$ cat src/rtl/m_ext_iter_unit.sv
// Iterative RV32M unit: one bit per cycle shift-add multiply and restoring divide.
// Optional macro M_EARLY_OUT_EN lets trivial operations skip the iteration phase.
module m_ext_iter_unit #(
  parameter int XLEN = 32
) (
  input  logic            clk,
  input  logic            rst,
  input  logic            startE,
  input  logic [4:0]      alu_opE,
  input  logic [XLEN-1:0] SrcAE,
  input  logic [XLEN-1:0] SrcBE,
  output logic            mul_use,
  output logic            flagM,
  output logic [XLEN-1:0] result_m
);

  localparam int CW = $clog2(XLEN);

  localparam logic [4:0] OP_MUL    = 5'b01011;
  localparam logic [4:0] OP_MULH   = 5'b01100;
  localparam logic [4:0] OP_MULHSU = 5'b01101;
  localparam logic [4:0] OP_MULHU  = 5'b01110;
  localparam logic [4:0] OP_DIV    = 5'b01111;
  localparam logic [4:0] OP_DIVU   = 5'b10000;
  localparam logic [4:0] OP_REM    = 5'b10001;
  localparam logic [4:0] OP_REMU   = 5'b10010;

  typedef enum logic [1:0] {IDLE, BUSY, DONE} state_t;

  state_t            state, state_next;
  logic [CW-1:0]     cnt;
  logic [4:0]        op;
  logic              a_neg, b_neg, div_zero;
  logic [XLEN-1:0]   opnd;
  logic [2*XLEN-1:0] acc;

  logic              is_m_op, accept, op_div_in, a_sgn_in, b_sgn_in, a_neg_in, b_neg_in;
  logic [XLEN-1:0]   a_mag_in, b_mag_in;
  logic              is_div, done_entry;
  logic [XLEN:0]     mul_sum, div_shift, div_sub;
  logic              div_ge;
  logic [XLEN-1:0]   div_rem;
  logic [2*XLEN-1:0] mul_next, div_next, acc_next, prod_signed;
  logic [XLEN-1:0]   quo, rem, quo_res, rem_res, final_res;

`ifdef M_EARLY_OUT_EN
  logic              early, early_in;
  logic [XLEN-1:0]   early_res, early_res_in;
  logic              ovf_in;
`endif

  // Request decode and operand magnitudes, sampled on the accepting edge
  always_comb begin
    is_m_op   = (alu_opE >= OP_MUL) && (alu_opE <= OP_REMU);
    accept    = (state == IDLE) && startE && is_m_op;
    op_div_in = (alu_opE >= OP_DIV);
    a_sgn_in  = (alu_opE == OP_MUL) || (alu_opE == OP_MULH) || (alu_opE == OP_MULHSU) ||
                (alu_opE == OP_DIV) || (alu_opE == OP_REM);
    b_sgn_in  = (alu_opE == OP_MUL) || (alu_opE == OP_MULH) ||
                (alu_opE == OP_DIV) || (alu_opE == OP_REM);
    a_neg_in  = a_sgn_in && SrcAE[XLEN-1];
    b_neg_in  = b_sgn_in && SrcBE[XLEN-1];
    a_mag_in  = a_neg_in ? -SrcAE : SrcAE;
    b_mag_in  = b_neg_in ? -SrcBE : SrcBE;
  end

`ifdef M_EARLY_OUT_EN
  always_comb begin
    ovf_in       = ((alu_opE == OP_DIV) || (alu_opE == OP_REM)) &&
                   (SrcAE == {1'b1, {(XLEN-1){1'b0}}}) && (SrcBE == '1);
    early_in     = 1'b0;
    early_res_in = '0;
    if (op_div_in) begin
      if (SrcBE == '0) begin
        early_in     = 1'b1;
        early_res_in = ((alu_opE == OP_DIV) || (alu_opE == OP_DIVU)) ? '1 : SrcAE;
      end else if (ovf_in) begin
        early_in     = 1'b1;
        early_res_in = (alu_opE == OP_DIV) ? {1'b1, {(XLEN-1){1'b0}}} : '0;
      end
    end else if ((SrcAE == '0) || (SrcBE == '0)) begin
      early_in = 1'b1;
    end
  end
`endif

  always_comb begin
    state_next = state;
    case (state)
      IDLE:    if (accept) state_next = BUSY;
      BUSY:    if (cnt == '0) state_next = DONE;
      DONE:    state_next = IDLE;
      default: state_next = IDLE;
    endcase
  end

  // One iteration step; the divider borrow bit doubles as the compare result
  always_comb begin
    is_div     = (op >= OP_DIV);
    done_entry = (state == BUSY) && (cnt == '0);
    mul_sum    = {1'b0, acc[2*XLEN-1:XLEN]} + (acc[0] ? {1'b0, opnd} : '0);
    mul_next   = {mul_sum, acc[XLEN-1:1]};
    div_shift  = acc[2*XLEN-1:XLEN-1];
    div_sub    = div_shift - {1'b0, opnd};
    div_ge     = ~div_sub[XLEN];
    div_rem    = div_ge ? div_sub[XLEN-1:0] : div_shift[XLEN-1:0];
    div_next   = {div_rem, acc[XLEN-2:0], div_ge};
    acc_next   = is_div ? div_next : mul_next;
  end

  always_comb begin
    prod_signed = (a_neg ^ b_neg) ? -mul_next : mul_next;
    quo         = div_next[XLEN-1:0];
    rem         = div_next[2*XLEN-1:XLEN];
    quo_res     = div_zero ? '1 : ((a_neg ^ b_neg) ? -quo : quo);
    rem_res     = a_neg ? -rem : rem;
    case (op)
      OP_MUL:                       final_res = prod_signed[XLEN-1:0];
      OP_MULH, OP_MULHSU, OP_MULHU: final_res = prod_signed[2*XLEN-1:XLEN];
      OP_DIV, OP_DIVU:              final_res = quo_res;
      OP_REM, OP_REMU:              final_res = rem_res;
      default:                      final_res = '0;
    endcase
  end

  always_ff @(posedge clk) begin
    if (!rst) begin
      state     <= IDLE;
      cnt       <= '0;
      op        <= '0;
      a_neg     <= 1'b0;
      b_neg     <= 1'b0;
      div_zero  <= 1'b0;
      opnd      <= '0;
      acc       <= '0;
      result_m  <= '0;
`ifdef M_EARLY_OUT_EN
      early     <= 1'b0;
      early_res <= '0;
`endif
    end else begin
      state <= state_next;
      if (accept) begin
        op       <= alu_opE;
        a_neg    <= a_neg_in;
        b_neg    <= b_neg_in;
        div_zero <= (SrcBE == '0);
        if (op_div_in) begin
          opnd <= b_mag_in;
          acc  <= {{XLEN{1'b0}}, a_mag_in};
        end else begin
          opnd <= a_mag_in;
          acc  <= {{XLEN{1'b0}}, b_mag_in};
        end
`ifdef M_EARLY_OUT_EN
        early     <= early_in;
        early_res <= early_res_in;
        cnt       <= early_in ? '0 : CW'(XLEN-1);
`else
        cnt       <= CW'(XLEN-1);
`endif
      end else if (state == BUSY) begin
        acc <= acc_next;
        cnt <= cnt - CW'(1);
      end
      if (done_entry) begin
`ifdef M_EARLY_OUT_EN
        result_m <= early ? early_res : final_res;
`else
        result_m <= final_res;
`endif
      end
    end
  end

  assign mul_use = (state == BUSY);
  assign flagM   = (state == DONE);

endmodule

$ cat config.mk
export PLATFORM = asap7
export DESIGN_NAME = m_ext_iter_unit
export DESIGN_NICKNAME = d
export VERILOG_FILES = /design/src/rtl/m_ext_iter_unit.sv
export SDC_FILE = /design/constraint.sdc
export NUM_CORES = 1
export LEC_CHECK = 0
export BUFFER_PORTS_ARGS = -buffer_cell BUFx3_ASAP7_75t_R
export CELL_PAD_IN_SITES_DETAIL_PLACEMENT = 0
export CELL_PAD_IN_SITES_GLOBAL_PLACEMENT = 1
export CORE_MARGIN = 1
export CORE_UTILIZATION = 25
export CORNER = BC
export CTS_BUF_LIST = BUFx16f_ASAP7_75t_R
export CTS_CLUSTER_DIAMETER = 40
export DETAILED_ROUTE_END_ITERATION = 10
export PLACE_DENSITY_LB_ADDON = 0.12
export REMOVE_ABC_BUFFERS = 1
export SYNTH_ARGS = -nofsm -noshare
export SYNTH_HDL_FRONTEND = slang
export SYNTH_SLANG_ARGS = --single-unit
$ cat constraint.sdc
# times in ps, capacitances in fF
create_clock -name clk -period 626 [get_ports clk]
set_clock_uncertainty 15 [all_clocks]
set_input_delay 31.3 -clock clk [delete_from_list [all_inputs] [get_ports clk]]
set_output_delay 31.3 -clock clk [all_outputs]
set_load 3 [all_outputs]
== Yosys cells after proc, flatten, opt, wreduce, memory -nomap -nowiden ==
Cells that the tools add are included.
Widths: inputs -> output; s select.
Word-level totals
  register bits: 143
  input bits: 72
  output and inout bits: 34
Operators by class
  $add $sub $neg: 8
  $lt $le $gt $ge: 4
  equal/unequal tests: 17
  mux-type cells: 19
  bitwise operators: 2
  reduce and logical (&&, ||, !) cells: 20
Operators with widths (count)
  $mux 32: 9
  $mux 64: 4
  $neg 32->32: 4
  $pmux 32 s4: 1
  $neg 64->64: 1
  $eq 5x4->1 const B: 9
  $add 32x32->33: 1
  $sub 33x32->33: 1
  $logic_not 32->1: 1
  $eq 5x5->1 const B: 4
  $ge 5x4->1 const B: 3
  $mux 5: 2
  $logic_and 1x1->1: 6
  $logic_or 1x1->1: 6
  $le 5x5->1 const B: 1
  $logic_not 5->1: 1
  $sub 5x1->5 const B: 1
  $mux 2: 2
  $pmux 2 s2: 1
  $reduce_or 2->1: 2
  $reduce_or 3->1: 1
  $eq 2x1->1 const B: 1
  $eq 2x2->1 const B: 1
  $logic_not 2->1: 1
  6 further kinds: 6

== Logic depth before layout (Yosys ltp) ==
Gate-level depths: netlist (run 1).
  word-level depth: 9
  mapped depth: 24
  mapped depth without buffers: 16

== Least setup slack after synthesis (run 1) ==
No wires, ideal clock.
  kind: register to register
  start point: register acc[0]
  end point: register result_m[22]
  library setup time: 7.6 ps
  data arrival time: 598.2 ps
  path slack: 5.2 ps
  stages on the path, launching flop included: 24
  buffers on the path: 7
  cell sequence: DFFHQNx1 -> BUFx2 -> BUFx2 -> BUFx2 -> BUFx2 -> BUFx2 -> BUFx2 -> BUFx2 -> OR2x2 -> FAx1 -> INVx1 -> AO21x1 -> AO221x1 -> AND2x2 -> XNOR2x2 -> OR4x1 -> OR5x1 -> OA31x2 -> AOI211x1 -> AND3x1 -> XNOR2x2 -> AO221x1 -> OA211x2 -> AO21x1
On the way
  longest elaborated chain between the ends: 5
Ends and longest elaborated chain
  from (decl): RTL line 35  | logic [2*XLEN-1:0] acc;
  from (signal assigned): RTL line 150  | acc <= {{XLEN{1'b0}}, a_mag_in};
  from (signal assigned): RTL line 153  | acc <= {{XLEN{1'b0}}, b_mag_in};
  from (signal assigned): RTL line 163  | acc <= acc_next;
  $mux 32: RTL line 101  | mul_sum = {1'b0, acc[2*XLEN-1:XLEN]} + (acc[0] ? {1'b0, opnd} : '0);
  $add 32x32->33: RTL line 101
  $neg 64->64: RTL line 112  | prod_signed = (a_neg ^ b_neg) ? -mul_next : mul_next;
  $mux 64: RTL line 112
  $pmux 32 s4 *: RTL line 117  | case (op)
  to (signal assigned): RTL line 170  | result_m <= final_res;
  to (decl): RTL line 14  | output logic [XLEN-1:0] result_m
Mark *: on every way between the ends. The rest lies on a longest branch, timed or not.
A chain may end at the register's enable or synchronous reset.

== Worst setup path after layout (run 1) ==
  start point: register opnd[0]
  end point: register result_m[21]
On the way
  longest elaborated chain between the ends: 6
Ends and longest elaborated chain
  from (decl): RTL line 34  | logic [XLEN-1:0] opnd;
  from (signal assigned): RTL line 149  | opnd <= b_mag_in;
  from (signal assigned): RTL line 152  | opnd <= a_mag_in;
  branches (longest 5 deep; another with $neg 64->64)
  $pmux 32 s4 *: RTL line 117
Every way passes the cells marked *.

==> reports/results.md, run 1 <==
| Parameter | Reported |
|:---|:---|
| Antenna-violating nets left | 0 |
| Final-stage net count | 2,686 |
| Relative slew slack | 32.8% |
| Number of maximum-capacitance constraint violations | 0 |
| Number of unique standard cell types used by synthesis | 50 |
| Layout cell share with drive strength beyond 1 | 44.0% |
| Placed cell areas | 312 µm² |
| CP arrival | 609 ps |
| Largest buffer count on any clock path | 2 |
| Via count of the first global-routing pass | 21,983 |
| Global router's overall resource usage | 9.53% |
| Final Cycle Share | 93.6% |
| Root Buffer | BUFx16f |
| Area growth from synthesis to layout | 5.41% |
| Worst-margin pin slew | 215 ps |
| Leakage power | 244 nW |
| Pin count of the biggest net entering global routing | 62 |
| Drt first-iter violations | 474 |
| GP Congestion | 0.596 |
| Clock buffer count from CTS | 17 |
| Post-cts resize count | 0 |
| Total congestion overflow | 0 |
| Final instance area | 322 µm² |
| Synthesis Warnings | 1 |
| Core Area | 1220 µm² |
| Clock tree from TritonCTS | done |
| DP Worst Slack | 57.1 ps |
| Cell accounting for the most synthesized area | DFFHQNx1 |
| Instance count of the mapped netlist | 2,625 |
| Class of the worst hold path | in -> reg |
| Clk slew on worst S/H paths | 10 ps |
| Num Clock Sinks | 143 |
| Proportion of netlist area held by the largest area contributor | 13.6% |
| # setup viols final | 0 |
| Path type of the worst setup path | reg -> reg |
| Synth Register Bits | 143 |
| RSZ-0062 raised after global routing | no |
| Total number of placement rows | 129 |
| Maximum vdd drop | 0.00296 V |
| Mean instance size in the synthesized netlist | 0.116 µm² |
| Drt total wl | 11.1 mm |
| Outcome | finished, final reports clean |
| Later-pin clock latency in the skew report | 58 ps |
| Count of H-tree levels built during CTS | 4 |
| Total vias in the final route | 25,723 |
| HPWL after detailed placement | 8.79 mm |
| Overall die area | 1370 µm² |
| Required time of the critical path | 649 ps |
| Effective utilization at floorplan | 25.2% |
| Total power per unit cell area | 5460 nW/µm² |
| Async S/R FF share, synth | 0% |
| Diode insertion count for antenna repair | 0 |
| Vias/cell | 8.73 |
| Tmin final | 586 ps |
| Area of the mapped netlist | 306 µm² |
| Area contributors post-synth | DFFHQNx1 (14%), XNOR2x2 (14%), NAND2x1 (6.4%) |
| Reg-to-reg slack, setup | 40 ps |
| Top achievable clock speed | 1710 MHz |
| DRC viols | 0 |
| Wire length of the first global-routing pass | 15.3 mm |
| Number of optimization iterations in the first detailed-route pass | 4 |
| Horizontal die dimension | 37.0 µm |
| Routed wire length per instance | 3.77 µm |
| Setup slack of the critical path after layout | 40.1 ps |
| Number of ports placed on the die boundary | 106 |
| Sequential share of the synthesized area | 13.6% |
| Number of port buffers | 105 |
| Slew Limit Fails | 0 |
| Hold violation count in the final report | 0 |
| Buffers inserted during post-CTS setup optimization | 0 |
| Die Y-Extent | 37.0 µm |
| Nature of the critical path endpoint | register |
| Ys flop type | DFFHQNx1 |
| Maximum net fanout on the critical path | 15 |
| Kind of start point of the critical path | register |
| Cts-stage hold buffer count | 35 |
## power by group
| group | total [mW] | switching [mW] | internal [mW] |
|---|---|---|---|
| Combinational | 0.837 | 0.433 | 0.403 |
| Sequential | 0.402 | 0.0309 | 0.371 |
| Clock | 0.518 | 0.190 | 0.329 |
| Total | 1.76 | 0.654 | 1.10 |
## cell type report
type,count,area (µm²)
Fill cell,5634,893
Sequential cell,143,41.7
Clock buffer,22,7.06
Multi-Input combinational cell,2109,240
Clock inverter,9,0.744
Tap cell,323,9.42
Inverter,143,6.46
Timing Repair Buffer,198,17.0
## per-layer routing
layer / vias to the layer above / routed length (µm) / GRT usage, % / part of all wire, %
M6: 0 / 0 / 0 / 0
M7: - / 0 / 0 / 0
M2: 15131 / 4890 / 23.2 / 44
M1: 9356 / - / - / -
M3: 1114 / 5460 / 19.6 / 49
M5: 0 / 204 / 1.79 / 1.8
M4: 122 / 542 / 1.44 / 4.9
## cell usage after synthesis (6+ instances only)
library cell / count
XNOR2x2: 260
NAND2x1: 225
BUFx2: 198
AO21x1: 182
OA21x2: 175
AND2x2: 147
DFFHQNx1: 143
AND3x1: 139
INVx1: 134
NOR2x1: 117
OA211x2: 108
OR3x1: 102
OR2x2: 71
XOR2x2: 67
AO221x1: 59
AOI21x1: 48
AO32x1: 46
OR4x1: 41
OAI21x1: 39
AND4x1: 37
MAJx2: 34
AOI211x1: 31
OR5x1: 30
OAI22x1: 28
AND5x1: 19
AO31x2: 16
BUFx3: 16
AO22x1: 14
NOR3x1: 13
NAND3x1: 12
OA31x2: 12
BUFx4f: 7
AOI221x1: 6
## kinds of logic (layout without fill, tap and decap cells)
group / after synthesis / count (layout) / share of synthesized area (%)
simple gates: 955 / 955 / 28.9
compound gates: 790 / 790 / 30.7
buf+inv: 373 / 372 / 7.93
xor+xnor: 328 / 328 / 17.2
flops: 143 / 143 / 13.6
fa+ha+maj: 36 / 36 / 1.59
## layout by cell type (no fill, tap or decap), drive strengths merged, types with 3 or more instances in the layout
| master | synthesis | layout |
|---|---|---|
| OR2 | 71 | 71 |
| OR5 | 30 | 30 |
| OR4 | 41 | 41 |
| AOI211 | 31 | 31 |
| AO21 | 182 | 182 |
| NOR2 | 117 | 117 |
| OA21 | 175 | 175 |
| DFFHQN | 143 | 143 |
| XNOR2 | 261 | 261 |
| AND2 | 147 | 147 |
| AND4 | 37 | 37 |
| AOI221 | 6 | 6 |
| BUF | 230 | 220 |
| AND3 | 139 | 139 |
| NOR3 | 13 | 13 |
| AND5 | 21 | 21 |
| AO221 | 60 | 60 |
| OA211 | 108 | 108 |
| OR3 | 102 | 102 |
| AOI21 | 48 | 48 |
| AO211 | 5 | 5 |
| OAI22 | 28 | 28 |
| NAND3 | 12 | 12 |
| OAI21 | 39 | 39 |
| OA22 | 5 | 5 |
| INV | 143 | 152 |
| AO22 | 15 | 15 |
| AO32 | 47 | 47 |
| NAND2 | 225 | 225 |
| AO222 | 3 | 3 |
| OA222 | 3 | 3 |
| AOI22 | 4 | 4 |
| XOR2 | 67 | 67 |
| AO31 | 16 | 16 |
| OA31 | 12 | 12 |
| MAJ | 34 | 34 |
## path summary, 6_finish.rpt
kind | startpoint | end | depth (start not counted)
setup / recovery | opnd[0]$_SDFFE_PN0P_ | result_m[21]$_SDFFE_PN0P_ | 18
hold / removal | SrcBE[6] | opnd[6]$_SDFFE_PN0P_ | 4
setup reg to reg | opnd[0]$_SDFFE_PN0P_ | result_m[21]$_SDFFE_PN0P_ | 18
hold reg to reg | result_m[29]$_SDFFE_PN0P_ | result_m[29]$_SDFFE_PN0P_ | 1
## sequential cells by signal, indices dropped and copies added (netlist names)
| name | count |
|---|---|
| b_neg | 1 |
| state | 2 |
| opnd | 32 |
| cnt | 5 |
| div_zero | 1 |
| op | 5 |
| a_neg | 1 |
| result_m | 32 |
| acc | 64 |
## per-stage QoR
step	TNS [ps]	hold WS [ps]	total power [mW]	std cells	util [%]
after CTS	0	1.60	1.76	2947	26.5
final	0	6.22	1.76	2947	26.5
after global placement	0	30.8	1.24	2881	25.7
after global routing	0	2.14	1.81	2947	26.5
after floorplan	-4938	16.5	1.08	2395	-
after detailed placement	0	30.3	1.24	2881	25.7
## worst max-delay path, cell delays in order, from the launching register on
cell      delay [ps]
DFFHQNx1          49
INVx1             19
AND2x2            21
FAx1              22
MAJx2             25
OA211x2           23
OA21x2            21
AO221x2           31
AOI211x1          35
BUFx3             28
OR3x1             48
BUFx3             32
AO31x2            22
AOI221x1          17
AND5x2            52
AO31x2            25
XOR2x2            25
AO221x1           17
OA211x2           19
(Power assumes the default switching activity.)
==> run 2: changes to the inputs <==
--- a/config.mk
+++ b/config.mk
@@ -21 +21,2 @@
 export SYNTH_SLANG_ARGS = --single-unit
+export TNS_END_PERCENT = 1
==> constraint.sdc (replaced) <==
# times in ps, capacitances in fF
create_clock -name clk -period 626 [get_ports clk]
set_clock_uncertainty 15 [all_clocks]
set_input_delay 93.9 -clock clk [delete_from_list [all_inputs] [get_ports clk]]
set_output_delay 93.9 -clock clk [all_outputs]
set_load 3 [all_outputs]
==> reports/results.md, run 2 (synthesis results as in run 1) <==
| Parameter | Reported | vs previous |
|:---|:---|:---|
| Outcome | finished, final reports clean | unchanged |
| Registers with the most flip-flops | acc (64), opnd (32), result_m (32) | unchanged |
| Number of cells traversed by the worst register-to-register path | 17 | was 18 |
| Maximum net fanout on the critical path | 16 | was 15 |
| Clock share of power | 30.7% | was 29.5% |
| DRC viols | 0 | unchanged |
| Class of the worst hold path | reg -> reg | was in -> reg |
| Portion of total power attributed to combinational logic | 46.5% | was 47.6% |
| Total power per unit cell area | 5580 nW/µm² | was 5460 nW/µm² |
| Number of maximum-capacitance constraint violations | 0 | unchanged |
| Path type of the worst setup path | reg -> reg | unchanged |
| Maximum vdd drop | 0.00304 V | was 0.00296 V |
| Required time of the critical path | 647 ps | was 649 ps |
| Worst hold path stage count | 1 | was 4 |
| Commonest cells after routing, fill and taps aside | XNOR2x2 (260), NAND2x1 (225), AO21x1 (181), OA21x2 (175), AND2x2 (147) | was XNOR2x2 (260), NAND2x1 (225), AO21x1 (181), OA21x2 (175), BUFx3 (160) |
| Global router's overall resource usage | 9.54% | was 9.53% |
| Layout cell share with drive strength beyond 1 | 42.9% | was 44.0% |
| Later-pin clock latency in the skew report | 64 ps | was 58 ps |
| Number of port buffers | 105 | unchanged |
| Area growth from synthesis to layout | 4.36% | was 5.41% |
| Wire length of the first global-routing pass | 15.3 mm | about the same |
| Worst R2R Start | opnd[0]$_SDFFE_PN0P_ | unchanged |
| Most common cell after layout, fill and taps aside | XNOR2x2 | unchanged |
| Relative slew slack | 24.1% | was 32.8% |
| Via count of the first global-routing pass | 21,834 | was 21,983 |
| Cts-stage hold buffer count | 0 | was 35 |
| Overall die area | 1370 µm² | unchanged |
| Clock tree from TritonCTS | done | unchanged |
| Top achievable clock speed | 1750 MHz | was 1710 MHz |
| Part of the total power dissipated in sequential elements | 22.7% | was 22.9% |
| Kind of start point of the critical path | register | unchanged |
| Number of fill cells in the layout | 5,509 | was 5,634 |
| Num Clock Sinks | 143 | unchanged |
| Register with the highest flop count | acc | unchanged |
| Placed cell areas | 310 µm² | was 312 µm² |
| Number of flip-flops under the largest register name | 64 | unchanged |
| Die Y-Extent | 37.0 µm | unchanged |
| Final Cycle Share | 91.5% | was 93.6% |
| Total number of placement rows | 129 | unchanged |
| CP arrival | 594 ps | was 609 ps |
| Post-cts resize count | 0 | unchanged |
| Clock buffer count from CTS | 17 | unchanged |
| GP Congestion | 0.588 | was 0.596 |
| Final instance area | 319 µm² | was 322 µm² |
| Worst-margin pin slew | 243 ps | was 215 ps |
| Reg-to-reg slack, setup | 53 ps | was 40 ps |
| Hold violation count in the final report | 0 | unchanged |
| Worst hold start | result_m[29]$_SDFFE_PN0P_ | was SrcBE[6] |
| HPWL after detailed placement | 8.73 mm | was 8.79 mm |
| Total congestion overflow | 0 | unchanged |
| # setup viols final | 0 | unchanged |
| Largest buffer count on any clock path | 2 | unchanged |
| Slew Limit Fails | 0 | unchanged |
| Net Sw Power | 664 µW | was 654 µW |
| Final-stage net count | 2,634 | was 2,686 |
| Overall power | 1.78 mW | was 1.76 mW |
| Total vias in the final route | 25,631 | was 25,723 |
| Tmin final | 573 ps | was 586 ps |
| Count of H-tree levels built during CTS | 4 | unchanged |
| Net switching share of the total power | 37.3% | was 37.2% |
| Leakage power | 241 nW | was 244 nW |
| Nature of the critical path endpoint | register | unchanged |
| Destination of the worst register-to-register timing path | result_m[21]$_SDFFE_PN0P_ | unchanged |
| Effective utilization at floorplan | 25.2% | unchanged |
| Clk slew on worst S/H paths | 12 ps | was 10 ps |
| Diode insertion count for antenna repair | 0 | unchanged |
| Number of ports placed on the die boundary | 106 | unchanged |
| WHS | 31.8 ps | was 6.22 ps |
| Routed wire length per instance | 3.84 µm | was 3.77 µm |
| Drt total wl | 11.1 mm | about the same |
| Antenna-violating nets left | 0 | unchanged |
| Pin count of the biggest net entering global routing | 68 | was 62 |
| Number of optimization iterations in the first detailed-route pass | 4 | unchanged |
| RSZ-0062 raised after global routing | no | unchanged |
| Horizontal die dimension | 37.0 µm | unchanged |
| Design internal power | 1.12 mW | was 1.10 mW |
| Root Buffer | BUFx16f | unchanged |
| Vias/cell | 8.85 | was 8.73 |
| Buffers inserted during post-CTS setup optimization | 0 | unchanged |
| Drt first-iter violations | 550 | was 474 |
| Core Area | 1220 µm² | unchanged |
| Hold Path Sink | result_m[29]$_SDFFE_PN0P_ | was opnd[6]$_SDFFE_PN0P_ |
[run 2: cell types whose count changed in the layout (fill, tap and decap cells not counted), sizes merged]
| cell | change |
|---|---|
| BUF | -51 |
| CKINVDC | +1 |
| INV | -1 |
[run 2: worst max-delay path by stage]
stage	endpoint	slack [ps]	cells past startpoint	start
floorplan	result_m[22]$_SDFFE_PN0P_	-163	14	acc[0]$_SDFFE_PN0P_
global placement	result_m[21]$_SDFFE_PN0P_	73	17	opnd[0]$_SDFFE_PN0P_
detailed placement	result_m[31]$_SDFFE_PN0P_	69	17	opnd[0]$_SDFFE_PN0P_
CTS	result_m[21]$_SDFFE_PN0P_	66	17	opnd[0]$_SDFFE_PN0P_
global route	result_m[21]$_SDFFE_PN0P_	38	17	opnd[0]$_SDFFE_PN0P_
finish	result_m[21]$_SDFFE_PN0P_	53	17	opnd[0]$_SDFFE_PN0P_
[run 2: stage by stage]
step                worst slack (ps)  setup TNS (ps)  cells  utilization (%)
floorplan                       -163           -4938   2395                -
global placement                73.1               0   2864             25.6
detailed placement              69.2               0   2864             25.6
CTS                             66.0               0   2896             26.2
global route                    38.4               0   2896             26.2
finish                          53.4               0   2896             26.2
[run 2: cell type report]
type,instances,area [µm²],area share [%]
well taps,323,9.42,2.95
flip-flops and latches,143,41.7,13.1
inverters,143,6.46,2.03
clock buffers,23,7.38,2.31
repair buffers,146,13.1,4.11
clock inverters,9,1.09,0.343
multi-input cells,2109,240,75.2
[run 2: power by group through the flow]
stage | logic [mW] | clock network, mW | registers (mW)
floorplan | 0.667 | 0 | 0.418
global placement | 0.825 | 0 | 0.415
detailed placement | 0.823 | 0 | 0.415
CTS | 0.825 | 0.553 | 0.405
global route | 0.857 | 0.571 | 0.406
finish | 0.829 | 0.547 | 0.405
[run 2: critical path: stages (launching register included)]
cell	delay [ps]
DFFHQNx1	48
INVx1	21
AND2x2	21
FAx1	18
MAJx2	28
OA211x2	27
OA21x2	21
AO221x2	33
AOI211x1	22
BUFx3	24
NOR3x1	46
OR4x1	49
AOI221x1	21
AND5x2	52
AO31x2	26
XOR2x2	24
AO221x1	17
OA211x2	20
[run 2: per-layer routing]
metal	track usage, %	wire (µm)	vias up
M1	-	-	9254
M5	1.46	170	0
M7	0	0	-
M4	1.58	552	116
M6	0	0	0
M3	19.6	5470	1168
M2	23.4	4910	15093
==> run 3: changes to the inputs <==
Settings changed: ABC_AREA set to 1, ABC_CLOCK_PERIOD_IN_PS set to 626, MAX_ROUTING_LAYER set to M5.
==> reports/results.md, run 3 <==
| Parameter | Reported | vs previous |
|:---|:---|:---|
| Outcome | finished, final reports clean | unchanged |
| Maximum net fanout on the critical path | 23 | was 16 |
| Relative slew slack | 17.3% | was 24.1% |
| Area contributors post-synth | DFFHQNx1 (13%), AOI21x1 (11%), NAND2x1 (11%) | was DFFHQNx1 (14%), XNOR2x2 (14%), NAND2x1 (6.4%) |
| Nature of the critical path endpoint | register | unchanged |
| Wire length on M2 | 4.75 mm | was 4.91 mm |
| Routed wire length on M4 | 473 µm | was 552 µm |
| Synth Register Bits | 143 | unchanged |
| Layout cell share with drive strength beyond 1 | 26.2% | was 42.9% |
| Number of maximum-capacitance constraint violations | 0 | unchanged |
| Num Clock Sinks | 143 | unchanged |
| Area of the mapped netlist | 309 µm² | was 306 µm² |
| Pin count of the biggest net entering global routing | 66 | was 68 |
| Kind of start point of the critical path | register | unchanged |
| Global router's overall resource usage | 11.9% | was 9.54% |
| Register with the highest flop count | acc | unchanged |
| M2 layer usage reported by global route | 22.3% | was 23.4% |
| GP Congestion | 0.701 | was 0.588 |
| Hold Path Sink | op[1]$_SDFFE_PN0P_ | was result_m[29]$_SDFFE_PN0P_ |
| DRC viols | 0 | unchanged |
| Setup slack of the critical path after layout | 83.8 ps | was 53.4 ps |
| Total number of placement rows | 129 | unchanged |
| Total power per unit cell area | 6720 nW/µm² | was 5580 nW/µm² |
| Root Buffer | BUFx16f | unchanged |
| Largest buffer count on any clock path | 2 | unchanged |
| Worst-margin pin slew | 265 ps | was 243 ps |
| Proportion of netlist area held by the largest area contributor | 13.5% | was 13.6% |
| Die Y-Extent | 37.2 µm | was 37.0 µm |
| Drt first-iter violations | 310 | was 550 |
| Antenna-violating nets left | 0 | unchanged |
| Vias/cell | 7.54 | was 8.85 |
| Tmin final | 542 ps | was 573 ps |
| Total congestion overflow | 0 | unchanged |
| Count of H-tree levels built during CTS | 4 | unchanged |
| Reg-to-reg slack, setup | 84 ps | was 53 ps |
| Final Cycle Share | 86.6% | was 91.5% |
| Worst hold path stage count | 1 | unchanged |
| M4 Resource Use GR | 1.41% | was 1.58% |
| Cts-stage hold buffer count | 0 | unchanged |
| Synthesis Warnings | 1 | unchanged |
| Diode insertion count for antenna repair | 0 | unchanged |
| Final design utilization | 26.7% | was 26.2% |
| Number of optimization iterations in the first detailed-route pass | 4 | unchanged |
| Maximum vdd drop | 0.00211 V | was 0.00304 V |
| Instance count of the mapped netlist | 2,938 | was 2,625 |
| Most repeated cell in the gate-level netlist after synthesis | INVx1 | was XNOR2x2 |
| Slew Limit Fails | 0 | unchanged |
| Path type of the worst setup path | reg -> reg | unchanged |
| Overall die area | 1380 µm² | was 1370 µm² |
| RSZ-0062 raised after global routing | no | unchanged |
| Area growth from synthesis to layout | 5.45% | was 4.36% |
| Clock buffer count from CTS | 17 | unchanged |
| Required time of the critical path | 653 ps | was 647 ps |
| HPWL after detailed placement | 8.90 mm | was 8.73 mm |
| Post-cts resize count | 0 | unchanged |
| Clk slew on worst S/H paths | 10 ps | was 12 ps |
| Global route hottest layer | M2 | unchanged |
| Top achievable clock speed | 1840 MHz | was 1750 MHz |
| Most common cell after layout, fill and taps aside | INVx1 | was XNOR2x2 |
| CP arrival | 569 ps | was 594 ps |
| Worst R2R Start | acc[31]$_SDFFE_PN0P_ | was opnd[0]$_SDFFE_PN0P_ |
| Async S/R FF share, synth | 0% | unchanged |
| Commonest cells after routing, fill and taps aside | INVx1 (387), NAND2x1 (378), AOI21x1 (300), NOR2x1 (285), AO21x1 (276) | was XNOR2x2 (260), NAND2x1 (225), AO21x1 (181), OA21x2 (175), AND2x2 (147) |
| Later-pin clock latency in the skew report | 54 ps | was 64 ps |
| Number of port buffers | 105 | unchanged |
| Ys flop type | DFFHQNx1 | unchanged |
| Routed wire length per instance | 3.24 µm | was 3.84 µm |
| Core Area | 1220 µm² | about the same |
| Cell accounting for the most synthesized area | DFFHQNx1 | unchanged |
| M3 GRT Util | 18.7% | was 19.6% |
| Drt total wl | 10.6 mm | was 11.1 mm |
| Horizontal die dimension | 37.2 µm | was 37.0 µm |
| Total negative slack | 0 ps | unchanged |
| M3 routed wirelength | 5.22 mm | was 5.47 mm |
| Total vias in the final route | 24,752 | was 25,631 |
| Effective utilization at floorplan | 25.3% | was 25.2% |
| Via count of the first global-routing pass | 22,490 | was 21,834 |
| Number of ports placed on the die boundary | 106 | unchanged |
| Synth top cells by count | INVx1 (391), NAND2x1 (378), AOI21x1 (300) | was XNOR2x2 (260), NAND2x1 (225), BUFx2 (198) |
| DP Worst Slack | 87.3 ps | was 69.2 ps |
| Sequential share of the synthesized area | 13.5% | was 13.6% |
| Registers with the most flip-flops | acc (64), opnd (32), result_m (32) | unchanged |
| Final-stage net count | 3,021 | was 2,634 |
| Worst hold start | op[1]$_SDFFE_PN0P_ | was result_m[29]$_SDFFE_PN0P_ |
| Number of unique standard cell types used by synthesis | 45 | was 50 |
| Class of the worst hold path | reg -> reg | unchanged |
| Destination of the worst register-to-register timing path | result_m[27]$_SDFFE_PN0P_ | was result_m[21]$_SDFFE_PN0P_ |
| Wire length of the first global-routing pass | 14.9 mm | was 15.3 mm |
| # setup viols final | 0 | unchanged |
| Number of flip-flops under the largest register name | 64 | unchanged |
| Number of cells traversed by the worst register-to-register path | 23 | was 17 |
| Leakage power | 230 nW | was 241 nW |
| Clock tree from TritonCTS | done | unchanged |
| Hold violation count in the final report | 0 | unchanged |
| Buffers inserted during post-CTS setup optimization | 0 | unchanged |
| Mean instance size in the synthesized netlist | 0.105 µm² | was 0.116 µm² |
==> run 3: changes by cell type in the layout (fill, tap and decap cells not counted), sizes merged, moves of 86 or more <==
cell / before / now
AO21: 182 / 277
OR3: 102 / 14
OA211: 108 / 22
INV: 151 / 422
NOR2: 117 / 302
OAI21: 39 / 193
XNOR2: 261 / 47
XOR2: 67 / 155
NAND2: 225 / 395
AOI21: 48 / 300
==> run 3: layout make-up <==
class,instances,area (µm²)
clock buffers,18,5.77
clock inverters,14,1.11
fillers,5865,896
inverters,408,18.2
multi-input cells,2241,238
flip-flops and latches,143,41.7
well taps,323,9.42
repair buffers,136,12.1
==> run 3: metrics by stage <==
stage / hold WS (ps) / power, mW / instance area, µm² / instances
floorplan: 22.1 / 1.53 / 297 / 2792
global placement: 23.3 / 1.74 / 319 / 3251
detailed placement: 23.9 / 1.74 / 319 / 3251
CTS: 24.2 / 2.20 / 326 / 3283
global route: 25.6 / 2.27 / 326 / 3283
finish: 23.9 / 2.19 / 326 / 3283
==> run 3: layer usage <==
| metal | up-vias | share of wire [%] |
|---|---|---|
| M1 | 9585 | - |
| M2 | 14151 | 45 |
| M3 | 903 | 49 |
| M4 | 113 | 4.4 |
| M5 | 0 | 1.8 |
| M6 | 0 | 0 |
| M7 | - | 0 |
==> run 3: worst max-delay path, cell delays in order, from the launching register on <==
cell and delay [ps]:
DFFHQNx1 37, INVx1 17, NOR2x1 20, FAx1 38, INVx1 24, NOR2x1 13, OAI21x1 9, OAI21x1 15
NAND2x1 10, AOI21x1 17, OAI21x1 33, NAND2x2 68, NOR2x1 26, AOI21x1 32, INVx1 19, NOR2x2 15
NAND2x1 16, INVx1 11, NAND2x1 11, NAND2x1 15, NAND2x1 11, NOR2x1 11, OAI21x1 9, AOI21x1 11
==> run 3: cells by family (layout without fill, tap and decap cells) <==
family,count (synthesis),count (layout),synth area share (%)
buf+inv,554,576,9.68
simple gates,1023,1023,31.1
flops,143,143,13.5
fa+ha+maj,3,3,0.174
xor+xnor,202,202,10.5
compound gates,1013,1013,35.1
==> run 3: worst max path at each step <==
stage,from,to,cells past startpoint
6_report,acc[31]$_SDFFE_PN0P_,result_m[27]$_SDFFE_PN0P_,23
5_1_grt,acc[31]$_SDFFE_PN0P_,result_m[27]$_SDFFE_PN0P_,23
4_1_cts,acc[31]$_SDFFE_PN0P_,result_m[20]$_SDFFE_PN0P_,20
3_5_place_dp,acc[31]$_SDFFE_PN0P_,result_m[27]$_SDFFE_PN0P_,22
3_3_place_gp,acc[31]$_SDFFE_PN0P_,result_m[27]$_SDFFE_PN0P_,22
2_1_floorplan,alu_opE[0],acc[20]$_SDFFE_PN0P_,9
==> run 3: power by group <==
| part | switching, mW | total, mW | internal, mW |
|---|---|---|---|
| clock network | 0.186 | 0.461 | 0.274 |
| registers | 0.0381 | 0.424 | 0.386 |
| logic | 0.810 | 1.31 | 0.496 |
